## src/rtl/hack_run_ctrl.sv

```systemverilog
// Run-control and debug unit for the Hack Computer: owns the CPU reset and clock
// enable, and halts on breakpoints, cycle budget, tight end-loops or command.
module hack_run_ctrl #(
  parameter  int PC_WIDTH   = 15,
  parameter  int NUM_BP     = 4,
  parameter  int CNT_WIDTH  = 32,
  parameter  int RST_CYCLES = 2,
  parameter  int LOOP_COUNT = 4,
  localparam int BP_W       = (NUM_BP > 1) ? $clog2(NUM_BP) : 1
) (
  input  logic                 clock,
  input  logic                 reset,
  input  logic [PC_WIDTH-1:0]  pc,
  input  logic                 cmd_valid,
  input  logic [2:0]           cmd_op,
  input  logic [3:0]           cmd_idx,
  input  logic [CNT_WIDTH-1:0] cmd_arg,
  output logic                 cmd_ready,
  output logic                 cpu_reset,
  output logic                 cpu_en,
  output logic [2:0]           state,
  output logic [2:0]           halt_reason,
  output logic [BP_W-1:0]      bp_hit,
  output logic [CNT_WIDTH-1:0] cycle_count
);

  localparam int RC_W = (RST_CYCLES > 1) ? $clog2(RST_CYCLES) : 1;
  localparam int LC_W = $clog2(LOOP_COUNT + 1);
  localparam logic [RC_W-1:0] RST_LAST = RC_W'(RST_CYCLES - 1);
  localparam logic [LC_W-1:0] LOOP_MAX = LC_W'(LOOP_COUNT);

  typedef enum logic [2:0] {
    S_IDLE  = 3'd0,
    S_RESET = 3'd1,
    S_RUN   = 3'd2,
    S_STEP  = 3'd3,
    S_HALT  = 3'd4
  } state_e;

  typedef enum logic [2:0] {
    OP_NOP        = 3'd0,
    OP_START      = 3'd1,
    OP_STOP       = 3'd2,
    OP_STEP       = 3'd3,
    OP_RESUME     = 3'd4,
    OP_SET_BP     = 3'd5,
    OP_CLR_BP     = 3'd6,
    OP_SET_BUDGET = 3'd7
  } op_e;

  typedef enum logic [2:0] {
    R_NONE   = 3'd0,
    R_STOP   = 3'd1,
    R_BP     = 3'd2,
    R_BUDGET = 3'd3,
    R_LOOP   = 3'd4,
    R_STEP   = 3'd5
  } reason_e;

  state_e               state_q, state_d;
  logic [RC_W-1:0]      rst_cnt_q, rst_cnt_d;
  logic [CNT_WIDTH-1:0] cycle_count_q, cycle_count_d;
  logic [CNT_WIDTH-1:0] budget_q, budget_d;
  logic [LC_W-1:0]      loop_cnt_q, loop_cnt_d;
  logic [PC_WIDTH-1:0]  hist0_q, hist0_d, hist1_q, hist1_d;
  logic                 hv0_q, hv0_d, hv1_q, hv1_d;
  logic                 suppress_q, suppress_d;
  logic [2:0]           halt_reason_q, halt_reason_d;
  logic [BP_W-1:0]      bp_hit_q, bp_hit_d;

  logic                 bp_en_q   [NUM_BP];
  logic [PC_WIDTH-1:0]  bp_addr_q [NUM_BP];
  logic [NUM_BP-1:0]    bp_match;
  logic                 bp_any;
  logic [BP_W-1:0]      bp_idx;

  logic    cmd_go, op_start, op_stop, op_step, op_resume, op_set_budget, bp_wr;
  logic    start_go, resume_go, step_go;
  logic    bp_active, budget_hit, loop_hit, run_stop;
  reason_e stop_reason;

  assign cmd_ready = (state_q == S_IDLE) || (state_q == S_HALT) || (state_q == S_RUN);
  assign cmd_go    = cmd_valid && cmd_ready;

  assign op_start      = cmd_go && (cmd_op == OP_START);
  assign op_stop       = cmd_go && (cmd_op == OP_STOP);
  assign op_step       = cmd_go && (cmd_op == OP_STEP);
  assign op_resume     = cmd_go && (cmd_op == OP_RESUME);
  assign op_set_budget = cmd_go && (cmd_op == OP_SET_BUDGET);
  assign bp_wr         = cmd_go && ((cmd_op == OP_SET_BP) || (cmd_op == OP_CLR_BP));

  assign start_go  = op_start && ((state_q == S_IDLE) || (state_q == S_HALT));
  assign resume_go = op_resume && (state_q == S_HALT);
  assign step_go   = op_step && (state_q == S_HALT);

  // Out-of-range indices never match any gi, so they fall through harmlessly.
  for (genvar gi = 0; gi < NUM_BP; gi++) begin : g_bp
    always_ff @(posedge clock or posedge reset) begin
      if (reset) begin
        bp_en_q[gi]   <= 1'b0;
        bp_addr_q[gi] <= '0;
      end else if (bp_wr && (cmd_idx == 4'(gi))) begin
        bp_en_q[gi]   <= (cmd_op == OP_SET_BP);
        bp_addr_q[gi] <= cmd_arg[PC_WIDTH-1:0];
      end
    end
    assign bp_match[gi] = bp_en_q[gi] && (bp_addr_q[gi] == pc);
  end

  always_comb begin
    bp_any = |bp_match;
    bp_idx = '0;
    for (int i = NUM_BP - 1; i >= 0; i--) begin
      if (bp_match[i]) bp_idx = BP_W'(i);
    end
  end

  assign bp_active  = bp_any && !suppress_q;
  assign budget_hit = (budget_q != '0) && (cycle_count_q == budget_q);
  assign loop_hit   = (loop_cnt_q == LOOP_MAX);

  always_comb begin
    stop_reason = R_NONE;
    if (op_stop)         stop_reason = R_STOP;
    else if (bp_active)  stop_reason = R_BP;
    else if (budget_hit) stop_reason = R_BUDGET;
    else if (loop_hit)   stop_reason = R_LOOP;
  end

  assign run_stop = (state_q == S_RUN) && (stop_reason != R_NONE);

  always_ff @(posedge clock or posedge reset) begin
    if (reset) state_q <= S_IDLE;
    else       state_q <= state_d;
  end

  always_comb begin
    state_d = state_q;
    case (state_q)
      S_IDLE:  if (start_go) state_d = S_RESET;
      S_RESET: if (rst_cnt_q == RST_LAST) state_d = S_RUN;
      S_RUN:   if (run_stop) state_d = S_HALT;
      S_STEP:  state_d = S_HALT;
      S_HALT: begin
        if (start_go)       state_d = S_RESET;
        else if (resume_go) state_d = S_RUN;
        else if (step_go)   state_d = S_STEP;
      end
      default: state_d = S_IDLE;
    endcase
  end

  always_comb begin
    cpu_reset = (state_q == S_IDLE) || (state_q == S_RESET);
    cpu_en    = ((state_q == S_RUN) && !run_stop) || (state_q == S_STEP);
  end

  always_comb begin
    rst_cnt_d     = rst_cnt_q;
    cycle_count_d = cycle_count_q;
    budget_d      = budget_q;
    loop_cnt_d    = loop_cnt_q;
    hist0_d       = hist0_q;
    hist1_d       = hist1_q;
    hv0_d         = hv0_q;
    hv1_d         = hv1_q;
    suppress_d    = suppress_q;
    halt_reason_d = halt_reason_q;
    bp_hit_d      = bp_hit_q;

    if (op_set_budget) budget_d = cmd_arg;

    if (start_go) begin
      rst_cnt_d     = '0;
      cycle_count_d = '0;
      loop_cnt_d    = '0;
      hv0_d         = 1'b0;
      hv1_d         = 1'b0;
    end else begin
      if (state_q == S_RESET) rst_cnt_d = rst_cnt_q + RC_W'(1);
      if (cpu_en) begin
        if (cycle_count_q != '1) cycle_count_d = cycle_count_q + CNT_WIDTH'(1);
        // pc equal to the one two instructions back covers both 1- and 2-instruction loops.
        if (hv1_q && (pc == hist1_q)) begin
          if (loop_cnt_q != LOOP_MAX) loop_cnt_d = loop_cnt_q + LC_W'(1);
        end else begin
          loop_cnt_d = '0;
        end
        hist0_d = pc;
        hist1_d = hist0_q;
        hv0_d   = 1'b1;
        hv1_d   = hv0_q;
      end
    end

    if (resume_go)                          suppress_d = 1'b1;
    else if (start_go || state_q == S_RUN)  suppress_d = 1'b0;

    if (start_go || resume_go || step_go) begin
      halt_reason_d = R_NONE;
      bp_hit_d      = '0;
    end else if (run_stop) begin
      halt_reason_d = stop_reason;
      if (stop_reason == R_BP) bp_hit_d = bp_idx;
    end else if (state_q == S_STEP) begin
      halt_reason_d = R_STEP;
    end
  end

  always_ff @(posedge clock or posedge reset) begin
    if (reset) begin
      rst_cnt_q     <= '0;
      cycle_count_q <= '0;
      budget_q      <= '0;
      loop_cnt_q    <= '0;
      hist0_q       <= '0;
      hist1_q       <= '0;
      hv0_q         <= 1'b0;
      hv1_q         <= 1'b0;
      suppress_q    <= 1'b0;
      halt_reason_q <= '0;
      bp_hit_q      <= '0;
    end else begin
      rst_cnt_q     <= rst_cnt_d;
      cycle_count_q <= cycle_count_d;
      budget_q      <= budget_d;
      loop_cnt_q    <= loop_cnt_d;
      hist0_q       <= hist0_d;
      hist1_q       <= hist1_d;
      hv0_q         <= hv0_d;
      hv1_q         <= hv1_d;
      suppress_q    <= suppress_d;
      halt_reason_q <= halt_reason_d;
      bp_hit_q      <= bp_hit_d;
    end
  end

  assign state       = state_q;
  assign halt_reason = halt_reason_q;
  assign bp_hit      = bp_hit_q;
  assign cycle_count = cycle_count_q;

endmodule

```

## config.mk

```make
export PLATFORM = ihp-sg13g2
export DESIGN_NAME = hack_run_ctrl
export DESIGN_NICKNAME = d
export VERILOG_FILES = /design/src/rtl/hack_run_ctrl.sv
export SDC_FILE = /design/constraint.sdc
export NUM_CORES = 1
export LEC_CHECK = 0
export BUFFER_PORTS_ARGS = -buffer_cell sg13g2_buf_2
export CORE_MARGIN = 30
export CORE_UTILIZATION = 53
export DETAILED_ROUTE_END_ITERATION = 10
export GPL_TIMING_DRIVEN = 0
export PLACE_DENSITY = 0.79
export SYNTH_ARGS = -nofsm -noshare
export SYNTH_HDL_FRONTEND = slang
export SYNTH_SLANG_ARGS = --single-unit
export TNS_END_PERCENT = 100
```

## constraint.sdc

```tcl
create_clock -name clock -period 3.7 [get_ports clock]
set_clock_uncertainty 0.1 [all_clocks]
set_input_delay 0.37 -clock clock [delete_from_list [all_inputs] [get_ports clock]]
set_output_delay 0.37 -clock clock [all_outputs]
set_load 0.03 [all_outputs]
```

## ihp-sg13g2_excerpts/config.mk

```make
# Some lines of ihp-sg13g2/config.mk
# The design's config.mk overrides what is set with ?=.
export DONT_USE_CELLS += \
sg13g2_lgcp_1 \
sg13g2_sighold \
sg13g2_slgcp_1 \
sg13g2_dfrbp_2
export CORE_MARGIN ?= 17.5
export PLACE_DENSITY ?= 0.65
export MIN_ROUTING_LAYER    ?= Metal2
export MAX_ROUTING_LAYER    ?= Metal5
```

## ihp-sg13g2_excerpts/tech.lef

```lef
# Some lines of ihp-sg13g2/lef/sg13g2_tech.lef
LAYER Metal2
  TYPE ROUTING ;
  DIRECTION VERTICAL ;
  PITCH 0.48 ;
  WIDTH 0.20 ;
END Metal2
LAYER Metal3
  TYPE ROUTING ;
  DIRECTION HORIZONTAL ;
  PITCH 0.42 ;
  WIDTH 0.20 ;
END Metal3
LAYER Metal4
  TYPE ROUTING ;
  DIRECTION VERTICAL ;
  PITCH 0.48 ;
  WIDTH 0.20 ;
END Metal4
LAYER Metal5
  TYPE ROUTING ;
  DIRECTION HORIZONTAL ;
  PITCH 0.42 ;
  WIDTH 0.20 ;
END Metal5
# Some lines of ihp-sg13g2/lef/sg13g2_stdcell.lef
SITE CoreSite
  CLASS CORE ;
  SIZE 0.48 BY 3.78 ;
END CoreSite
```

## ihp-sg13g2_excerpts/setRC.tcl

```tcl
# Some lines of ihp-sg13g2/setRC.tcl
# Resistance in kohm and capacitance in pF, per um of wire. Final timing uses extracted values instead.
set_layer_rc -layer Metal2 -resistance 2.53519E-03 -capacitance 1.69121E-04
set_layer_rc -layer Metal3 -resistance 1.54329E-03 -capacitance 1.82832E-04
set_layer_rc -layer Metal4 -resistance 6.31424E-04 -capacitance 1.66454E-04
set_layer_rc -layer Metal5 -resistance 6.84051E-04 -capacitance 8.57431E-05
set_wire_rc -signal -resistance 2.07259E-03 -capacitance 1.73072E-04
set_wire_rc -clock -resistance 2.48603E-03 -capacitance 1.44812E-04
```

## ihp-sg13g2_excerpts/cells.lib

```liberty
/* Excerpt of the cell library that the flow read, with its values unchanged. Cells: for some kinds
   of gate, the type with the most total area after synthesis (run 1). Some cells of the worst setup
   path after layout (run 1) are included. Some of that path's arcs have their delay table, with
   only the index points near the path's slews and loads. Of an arc's conditions, only those that
   set its delay on the path are kept. The other tables are samples, cut to their first index
   points. Everything else is left out. */
/* ihp-sg13g2/lib/sg13g2_stdcell_typ_1p20V_25C.lib */
library (sg13g2_stdcell_typ_1p20V_25C) {
  delay_model : table_lookup;
  capacitive_load_unit (1,pf);
  leakage_power_unit : "1pW";
  time_unit : "1ns";
  voltage_unit : "1V";
  nom_temperature : 25;
  nom_voltage : 1.2;
  operating_conditions (sg13g2_stdcell_typ_1p20V_25C) {
    process : 1;
    temperature : 25;
    voltage : 1.2;
  }
  power_lut_template (POWER_7x7ds1) {
    variable_1 : input_transition_time;
    variable_2 : total_output_net_capacitance;
  }
  lu_table_template (TIMING_DELAY_7x7ds1) {
    variable_1 : input_net_transition;
    variable_2 : total_output_net_capacitance;
  }
  power_lut_template (passive_POWER_7x1ds1) {
    variable_1 : input_transition_time;
  }
  cell (sg13g2_buf_1) {
    area : 7.2576;
    pin (X) {
      direction : "output";
      function : "A";
      timing () {
        related_pin : "A";
        timing_sense : positive_unate;
        timing_type : combinational;
        cell_fall (TIMING_DELAY_7x7ds1) {
          index_1 ("0.0186, 0.0966");
          index_2 ("0.039, 0.0648, 0.108");
          values ( \
            "0.142774, 0.200168, 0.296146", \
            "0.177085, 0.234525, 0.330515" \
          );
        }
      }
    }
    pin (A) {
      direction : "input";
      capacitance : 0.00226339;
    }
  }
  cell (sg13g2_dfrbpq_1) {
    area : 48.9888;
    cell_leakage_power : 510.516;
    pin (Q) {
      direction : "output";
      function : "IQ";
      timing () {
        related_pin : "CLK";
        timing_sense : non_unate;
        timing_type : rising_edge;
        cell_fall (TIMING_DELAY_7x7ds1) {
          index_1 ("0.0186, 0.0966");
          index_2 ("0.001, 0.0234");
          values ( \
            "0.154285, 0.209118", \
            "0.191894, 0.246853" \
          );
        }
      }
    }
    pin (CLK) {
      direction : "input";
      capacitance : 0.00276968;
      internal_power () {
        rise_power (passive_POWER_7x1ds1) {
          index_1 ("0.0186, 0.0966");
          values ( \
            "0.0110468, 0.0106605" \
          );
        }
      }
    }
    pin (D) {
      direction : "input";
      capacitance : 0.00141962;
    }
    pin (RESET_B) {
      direction : "input";
      capacitance : 0.00508666;
    }
    ff (IQ,IQN) {
      clear : "RESET_B'";
      clocked_on : "CLK";
      next_state : "D";
    }
  }
  cell (sg13g2_inv_8) {
    area : 18.144;
    pin (Y) {
      direction : "output";
      function : "!(A)";
      timing () {
        related_pin : "A";
        timing_sense : negative_unate;
        timing_type : combinational;
        cell_fall (TIMING_DELAY_7x7ds1) {
          index_1 ("0.174, 0.3294, 0.6408");
          index_2 ("0.001, 0.1872, 0.312");
          values ( \
            "0.0387197, 0.151832, 0.196554", \
            "0.0482215, 0.202612, 0.260273", \
            "0.0610033, 0.277622, 0.355669" \
          );
        }
      }
    }
    pin (A) {
      direction : "input";
      capacitance : 0.0224507;
    }
  }
  cell (sg13g2_mux2_1) {
    area : 18.144;
    cell_leakage_power : 246.339;
    pin (X) {
      direction : "output";
      function : "(!S*A0)+(S*A1)";
      internal_power () {
        related_pin : "S";
        rise_power (POWER_7x7ds1) {
          index_1 ("0.0186, 0.0966");
          index_2 ("0.001, 0.0234, 0.039");
          values ( \
            "0.00907677, 0.00945737, 0.00948487", \
            "0.00898543, 0.00934673, 0.00940513" \
          );
        }
      }
    }
    pin (A0) {
      direction : "input";
      capacitance : 0.00278055;
    }
    pin (A1) {
      direction : "input";
      capacitance : 0.00288461;
    }
    pin (S) {
      direction : "input";
      capacitance : 0.00505031;
    }
  }
  cell (sg13g2_nand4_1) {
    area : 10.8864;
    cell_leakage_power : 91.5718;
    pin (Y) {
      direction : "output";
      function : "!(A*B*C*D)";
      timing () {
        related_pin : "D";
        timing_sense : negative_unate;
        timing_type : combinational;
        cell_fall (TIMING_DELAY_7x7ds1) {
          index_1 ("0.0186, 0.0966, 0.174");
          index_2 ("0.001, 0.0234");
          values ( \
            "0.0829563, 0.26089", \
            "0.108794, 0.289985", \
            "0.1265, 0.313436" \
          );
        }
      }
    }
    pin (A) {
      direction : "input";
      capacitance : 0.00287103;
    }
    pin (B) {
      direction : "input";
      capacitance : 0.00301034;
    }
    pin (C) {
      direction : "input";
      capacitance : 0.00302907;
    }
    pin (D) {
      direction : "input";
      capacitance : 0.00299934;
    }
  }
  cell (sg13g2_nor2_1) {
    area : 7.2576;
    cell_leakage_power : 82.9235;
    pin (Y) {
      direction : "output";
      function : "!(A+B)";
    }
    pin (A) {
      direction : "input";
      capacitance : 0.00304068;
    }
    pin (B) {
      direction : "input";
      capacitance : 0.00291906;
    }
  }
  cell (sg13g2_nor4_1) {
    area : 10.8864;
    pin (Y) {
      direction : "output";
      function : "!(A+B+C+D)";
      timing () {
        related_pin : "A";
        timing_sense : negative_unate;
        timing_type : combinational;
        cell_rise (TIMING_DELAY_7x7ds1) {
          index_1 ("0.0186, 0.0966");
          index_2 ("0.001, 0.0234");
          values ( \
            "0.11587, 0.382602", \
            "0.141161, 0.408673" \
          );
        }
      }
    }
    pin (A) {
      direction : "input";
      capacitance : 0.00298675;
    }
    pin (B) {
      direction : "input";
      capacitance : 0.003003;
    }
    pin (C) {
      direction : "input";
      capacitance : 0.00297233;
    }
    pin (D) {
      direction : "input";
      capacitance : 0.00283259;
    }
  }
  cell (sg13g2_xnor2_1) {
    area : 14.5152;
    cell_leakage_power : 194.767;
    pin (Y) {
      direction : "output";
      function : "!(A^B)";
    }
    pin (A) {
      direction : "input";
      capacitance : 0.00562179;
    }
    pin (B) {
      direction : "input";
      capacitance : 0.00508831;
    }
  }
  cell (sg13g2_xor2_1) {
    area : 14.5152;
    pin (X) {
      direction : "output";
      function : "(A^B)";
      timing () {
        related_pin : "A";
        timing_sense : positive_unate;
        timing_type : combinational;
        when : "!B";
        cell_fall (TIMING_DELAY_7x7ds1) {
          index_1 ("0.0186, 0.0966");
          index_2 ("0.001, 0.0234");
          values ( \
            "0.0876569, 0.14919", \
            "0.116582, 0.179129" \
          );
        }
      }
    }
    pin (A) {
      direction : "input";
      capacitance : 0.00574527;
    }
    pin (B) {
      direction : "input";
      capacitance : 0.00513561;
    }
  }
}
```

# The excerpt's cells in the synthesized netlist (run 1)
synth_cells_by_type:
  columns: ["cell", "count", "total_area_um2"]
  rows:
  - ["dfrbpq_1", 173, 8475.1]
  - ["mux2_1", 140, 2540.2]
  - ["xnor2_1", 83, 1204.8]
  - ["nand4_1", 42, 457.2]
  - ["nor2_1", 46, 333.8]
  - ["xor2_1", 20, 290.3]
  - ["nor4_1", 22, 239.5]
  - ["buf_1", 16, 116.1]
  - ["inv_8", 2, 36.3]
  - ["types not in the excerpt (24)", 270, 2674.2]
  - ["total", 814, 16367.5]

# Cell delays on the worst setup path of the routed design (run 1)
# With extracted wires. A load is pins plus wire; the timer also models wire resistance, so a delay can differ from the table's value at that load.
layout_path_start:
  path_type: "reg2out"
  launch_clock_arrival_ns: 0.3672
layout_path_arcs:
  columns: ["cell", "arc", "edge_in_out", "wire_delay_in_ns", "input_slew_ns", "load_pF", "arc_delay_ns", "t_out_ns"]
  rows:
  - ["dfrbpq_1", "CLK to Q", "rise to fall", 0.0000, 0.0242, 0.0092, 0.1771, 0.5443]
  - ["buf_2", "A to X", "fall to fall", 0.0001, 0.0371, 0.0361, 0.1164, 0.6609]
  - ["xor2_1", "A to X", "fall to fall", 0.0010, 0.0675, 0.0041, 0.1144, 0.7763]
  - ["nor4_1", "A to Y", "fall to rise", 0.0000, 0.0609, 0.0048, 0.1744, 0.9508]
  - ["nand4_1", "D to Y", "rise to fall", 0.0000, 0.1414, 0.0054, 0.1549, 1.1057]
  - ["nor4_1", "C to Y", "fall to rise", 0.0000, 0.1106, 0.0160, 0.3054, 1.4112]
  - ["a21oi_1", "A1 to Y", "rise to fall", 0.0004, 0.3174, 0.0111, 0.1812, 1.5928]
  - ["a21oi_2", "A2 to Y", "fall to rise", 0.0000, 0.1336, 0.0098, 0.1143, 1.7072]
  - ["buf_8", "A to X", "rise to rise", 0.0001, 0.0741, 0.0298, 0.0939, 1.8011]
  - ["buf_1", "A to X", "rise to rise", 0.0013, 0.0300, 0.0615, 0.2256, 2.0280]
  - ["inv_8", "A to Y", "rise to fall", 0.0020, 0.2544, 0.0396, 0.0714, 2.1013]
  - ["buf_4", "A to X", "fall to fall", 0.0003, 0.0531, 0.0254, 0.0958, 2.1974]
  - ["buf_1", "A to X", "fall to fall", 0.0002, 0.0339, 0.0525, 0.1792, 2.3768]
  - ["buf_4", "A to X", "fall to fall", 0.0004, 0.1666, 0.0146, 0.1320, 2.5092]
  - ["buf_1", "A to X", "fall to fall", 0.0002, 0.0316, 0.0513, 0.1749, 2.6843]
  - ["buf_2", "A to X", "fall to fall", 0.0017, 0.1630, 0.0344, 0.1640, 2.8500]
layout_capture:
  t_arrival_ns: 2.8509
  required_ns: 3.2300
  slack_ns: 0.3791

==> run summary, run 1 <==
outcome: complete, but fails checks
failing checks: fanout limit
most frequent cells in the layout: dfrbpq_1 (173), mux2_1 (140), buf_2 (118), xnor2_1 (83), buf_1 (72)
kind of critical path: register to output pin
CTS Buffer Depth: 3
mapped cell area: 16370 µm²
GR Util All Layers: 8.615%
GP Congestion: 0.5179
TritonRoute pass-1 iters: 4
Worst-Margin Slew: 0.3688 ns
Critical Path End Type: output pin
leading post-synthesis cells by cell area: dfrbpq_1 (52%), mux2_1 (16%), xnor2_1 (7.4%)
share of layout cells above drive strength 1: 18.50%
CP startpoint kind: register
CP Data Arrival Time: 2.85 ns
top layer reached by signal wires: Metal5
DIE HEIGHT: 235.7 µm
vias in the first global route: 7226
fin crit share: 89.75%
row cnt: 46
worst r2r path cells: 15
worst skew pair latency: 0.38 ns
DRT Metal2 WL: 17080 µm
RSZ-0062 raised after global routing: false
DR WL Metal4: 1311 µm
TNS Setup: 0 ns
area leader, netlist: dfrbpq_1
number of inserted diodes: 0
root buf cell: buf_8
Worst Hold Class: input pin to register
final setup vio count: 0
Max-cap violations: 0
Pins Over Slew Limit: 0
Leak: 851.6 nW
largest family of logic cells by synthesized area: multiplexers
Initial Util: 53.73%
Port Buffer Count: 84
R2R Path Start: cycle_count[26]$_DFFE_PP0P_
H-Tree Depth: 5
CTS sink count: 173
cell count after synthesis: 814
Worst path slowest cell: nor4_1
global-route wire length before repair: 53340 µm
vias per cell: 6.610
initial antenna violation count: 0
Post CTS Setup Buffer Count: 0
crit-path max FO: 8
vias: 6716
net count reported at finish: 1062
Ys Warns: 1
Area Growth Syn to Fin: 16.76%
post-CTS sizing: 0
Die X: 235.7 µm
Simple-Gate Fraction of Synth Area: 14.57%
most used cell along the critical path: buf_1
Yosys cell types: 33
largest net degree at the start of global routing: 17
CORE AREA: 30460 µm²
fmax: 0.3011 GHz
final wirelength: 35770 µm
most common cell after layout, fill and taps aside: dfrbpq_1
Metal3 WL post-DR: 17380 µm
ANT nets after route: 0
pwr dens: 346.1 nW/µm²
Clock Pin Slew Worst Setup and Hold Paths: 0.03 ns
placed cells: 954
hold path cells: 3
syn avg cell area: 20.11 µm²
XOR/XNOR share of the synthesized area: 9.134%
final cell count without fillers: 1016
#FFs+latches synth: 173
r2r setup slk: 0.99 ns
post-synthesis net count: 871
hold_ws: 0.07521 ns
hold_buf cts: 0
Tap Count: 0
CP peak stage delay: 0.31 ns
Ports: 100
CTS tree: done
Tmin final: 3.321 ns
min-delay src: cmd_arg[17]
Min-Delay Endpoint: budget_q[17]$_DFFE_PP0P_
post-DR wirelength/cell: 35.21 µm
max_slew headroom: 85.29%
final hold vios: 0
share of the synthesized area in the top cell type: 51.78%
Remaining Overflow, GRT: 0
mux share of post-synthesis cell area: 15.52%
sequential-to-total area share from yosys stat: 51.78%
Final Util: 62.73%
DRC violations left: 0
Worst R2R End: hist1_q[6]$_DFFE_PP0P_
total power: 6.614 mW
max-fanout violation count: 1
HPWL after DPL: 27830 µm
number of DRC markers in iteration 0: 359
die area: 55570 µm²
cts bufs inserted: 49
Worst EP required: 3.23 ns
crit path cell chain: buf_2 -> xor2_1 -> nor4_1 -> nand4_1 -> nor4_1 -> a21oi_1 -> a21oi_2 -> buf_8 -> buf_1 -> inv_8 -> buf_4 -> buf_1 -> buf_4 -> buf_1 -> buf_2
worst vdd ir: 2.525 mV
compound-gate portion of the synthesized area: 3.646%
==> logic make-up (layout without fill, tap and decap cells) <==
kind of cell              count (synthesis)  count (layout)
AOI/OAI and AO/OA                        58              58
xor gates and xnor gates                103             103
buffers and inverters                    90             292
DFF                                     173             173
muxes                                   140             140
and+or+nand+nor                         250             250
==> worst max-delay path, delay by kind of cell, from the launching register on <==
kind / cells / cell delay, ns
and+or+nand+nor: 3 / 0.63
xor gates and xnor gates: 1 / 0.11
buffers and inverters: 9 / 1.25
AOI/OAI and AO/OA: 2 / 0.29
DFF: 1 / 0.18
==> registers in the layout, indices dropped and copies added (netlist names) <==
name / flops
cycle_count: 32
hist1_q: 15
halt_reason: 3
budget_q: 32
loop_cnt_q: 3
suppress_q: 1
hv0_q: 1
state: 3
hv1_q: 1
bp_en_q: 4
bp_hit: 2
rst_cnt_q: 1
hist0_q: 15
bp_addr_q: 60
==> metal layers <==
layer	vias to the layer above	global-route usage, %
Metal4	2	0.3949
Metal5	-	0
Metal2	3164	19.42
Metal3	175	15.10
Metal1	3375	-
==> layout make-up <==
| type | instances | area (µm²) |
|---|---|---|
| sequential | 173 | 8475 |
| inverter | 24 | 156.0 |
| multi-input combinational | 551 | 7016 |
| fill | 1432 | 11350 |
| timing repair buffer | 140 | 1168 |
| buffer | 66 | 720.3 |
| clock buffer | 49 | 1504 |
| clock inverter | 13 | 70.76 |
==> synthesized netlist by cell type, drive strengths merged <==
master  number
a21o         8
a21oi       16
a221oi       5
a22oi        5
and2        17
and3         5
and4         9
buf         66
dfrbpq     173
inv         24
mux2       140
nand2       37
nand2b       6
nand3       19
nand3b       1
nand4       42
nor2        47
nor2b       14
nor3        12
nor4        23
o21ai       24
or2          4
or3          6
or4          8
xnor2       83
xor2        20
==> report_power, final <==
part	total [mW]	switching (mW)	internal, mW
clock	1.92	0.624	1.29
sequential	3.45	0.253	3.20
combinational	1.24	0.602	0.642
total	6.61	1.48	5.13
==> through the flow <==
stage / cell area [µm²] / setup WS [ns]
2_1_floorplan: 16370 / 0.08218
3_3_place_gp: 17130 / -1.114
3_5_place_dp: 17540 / 0.4301
4_1_cts: 19110 / 0.3607
5_1_grt: 19110 / 0.1503
6_report: 19110 / 0.3791
==> worst max-delay path by stage <==
stage	cells after the start	end	from	slack [ns]
final	15	cpu_en	cycle_count[26]$_DFFE_PP0P_	0.38
after floorplan	1	bp_addr_q[0]$_DFFE_PP0P_	reset	0.08
after CTS	15	cpu_en	bp_addr_q[45]$_DFFE_PP0P_	0.36
after global routing	15	cpu_en	cycle_count[26]$_DFFE_PP0P_	0.15
after global placement	2	hist1_q[2]$_DFFE_PP0P_	reset	-1.11
after detailed placement	16	cpu_en	pc[11]	0.43
Power figures use the tool's default switching activity.
==> run 2, diff against run 1 <==
CORE_UTILIZATION = 54   (was 53)
CTS_BUF_LIST = sg13g2_buf_2   (was default)
PLACE_DENSITY = 0.8   (was 0.79)
==> run 2 against run 1 <==
Die area fell by 1.4%. Cell count increased by 2.6%. Sequential share of layout area increased by 1.5 points. First-iteration DRC count down 14%. Cell area decreased by 3.3%. Sequential power hardly changed. Critical path depth unchanged. The flow still finishes with violations (fanout limit).
==> run summary, run 2 (synthesis results as in run 1) <==
global-route wire length before repair: 53010 µm
vias: 6735
DIE HEIGHT: 234.1 µm
Place WS: 0.4270 ns
Top reg by flops: bp_addr_q
RSZ-0062 raised after global routing: false
Clock Pin Slew Worst Setup and Hold Paths: 0.07 ns
Tap Count: 0
HPWL after DPL: 27850 µm
share of layout cells above drive strength 1: 18.04%
Leak: 807.3 nW
Max-cap violations: 0
total power: 5.399 mW
die area: 54800 µm²
final hold vios: 0
CP Data Arrival Time: 2.96 ns
Critical Path End Type: output pin
initial antenna violation count: 0
worst skew pair latency: 0.46 ns
max reg flops: 60
worst vdd ir: 3.247 mV
Tmin final: 3.426 ns
final setup vio count: 0
Final Util: 62.51%
H-Tree Depth: 5
crit-path max FO: 8
post-DR wirelength/cell: 34.37 µm
max-fanout violation count: 1
DRC violations left: 0
outcome: complete, but fails checks
largest net degree at the start of global routing: 17
Area Growth Syn to Fin: 12.88%
TritonRoute pass-1 iters: 4
Port Buffer Count: 84
max_slew headroom: 84.73%
number of inserted diodes: 0
cts bufs inserted: 49
Worst EP required: 3.23 ns
most frequent cells in the layout: dfrbpq_1 (173), buf_2 (167), mux2_1 (140), xnor2_1 (83), buf_1 (72)
pwr dens: 292.2 nW/µm²
CTS Buffer Depth: 3
Die X: 234.1 µm
Ports: 100
CTS tree: done
number of DRC markers in iteration 0: 307
setup ws final: 0.2744 ns
vias per cell: 6.464
CTS sink count: 173
GR Util All Layers: 8.605%
GP Congestion: 0.5247
CP startpoint kind: register
fillcell total: 1437
Pins Over Slew Limit: 0
row cnt: 45
Initial Util: 55.38%
TNS Setup: 0 ns
fin crit share: 92.58%
Worst-Margin Slew: 0.3830 ns
ANT nets after route: 0
final wirelength: 35810 µm
net count reported at finish: 1088
Worst Hold Class: input pin to register
most common cell after layout, fill and taps aside: dfrbpq_1
failing checks: fanout limit
hold_ws: 0.06704 ns
Remaining Overflow, GRT: 0
kind of critical path: register to output pin
vias in the first global route: 7109
root buf cell: buf_2
CORE AREA: 29560 µm²
fmax: 0.2919 GHz
run 2: stage by stage:
| step | std cells | area [µm²] |
|---|---|---|
| 6_report | 1042 | 18480 |
| 5_1_grt | 1042 | 18480 |
| 4_1_cts | 1026 | 18210 |
| 3_5_place_dp | 954 | 17540 |
| 3_3_place_gp | 898 | 17130 |
| 2_1_floorplan | 814 | 16370 |
run 2: cell type report:
cell class | instances | area, µm² | share of cell area, %
multi-input cells | 551 | 7016 | 37.98
flip-flops and latches | 173 | 8475 | 45.87
clock buffers | 49 | 444.5 | 2.406
inverters | 24 | 156.0 | 0.8445
repair buffers | 166 | 1593 | 8.622
clock inverters | 13 | 70.76 | 0.3830
plain buffers | 66 | 720.3 | 3.899
run 2: what timing repair did:
item / in CTS / in global routing
setup buffers: 0 / 0
hold buffers: 10 / 16
hold endpoints to repair: 10 / 32
gates resized for setup: 0 / 0
run 2: final timing paths:
| check | cells after the start | to | startpoint | slack [ns] |
|---|---|---|---|---|
| worst min-delay path | 2 | bp_addr_q[24]$_DFFE_PP0P_ | cmd_arg[9] | 0.07 |
| min in group asynchronous | 4 | state[2]$_DFFE_PP0P_ | reset | 0.41 |
| worst max-delay path | 15 | cpu_en | bp_addr_q[45]$_DFFE_PP0P_ | 0.27 |
| max in group asynchronous | 6 | bp_addr_q[41]$_DFFE_PP0P_ | reset | 2.55 |
| worst min register to register | 2 | hv1_q$_DFFE_PP0P_ | hv0_q$_DFFE_PP0P_ | 0.20 |
| worst max register to register | 15 | hist0_q[0]$_DFFE_PP0P_ | bp_addr_q[45]$_DFFE_PP0P_ | 0.96 |
run 2: critical path: stages, from the launching register on:
cell and delay (ns):
dfrbpq_1 0.21, xnor2_1 0.11, nand4_1 0.20, nor4_1 0.39
nor2_1 0.15, a21o_1 0.14, buf_4 0.09, a21oi_2 0.08
buf_8 0.09, buf_1 0.22, inv_8 0.07, buf_4 0.09
buf_1 0.18, buf_4 0.13, buf_1 0.18, buf_2 0.17
run 2: report_power, final:
group          internal [mW]  switching, mW  total [mW]
Sequential              3.17          0.251        3.42
Clock                  0.273          0.447       0.720
Combinational          0.657          0.598        1.25
run 2: metal layers:
metal / track usage, % / vias to the layer above / wire length (µm)
Metal1: - / 3412 / -
Metal2: 19.57 / 3134 / 17490
Metal3: 15.16 / 183 / 17300
Metal4: 0.07168 / 6 / 991
Metal5: 0 / - / 37
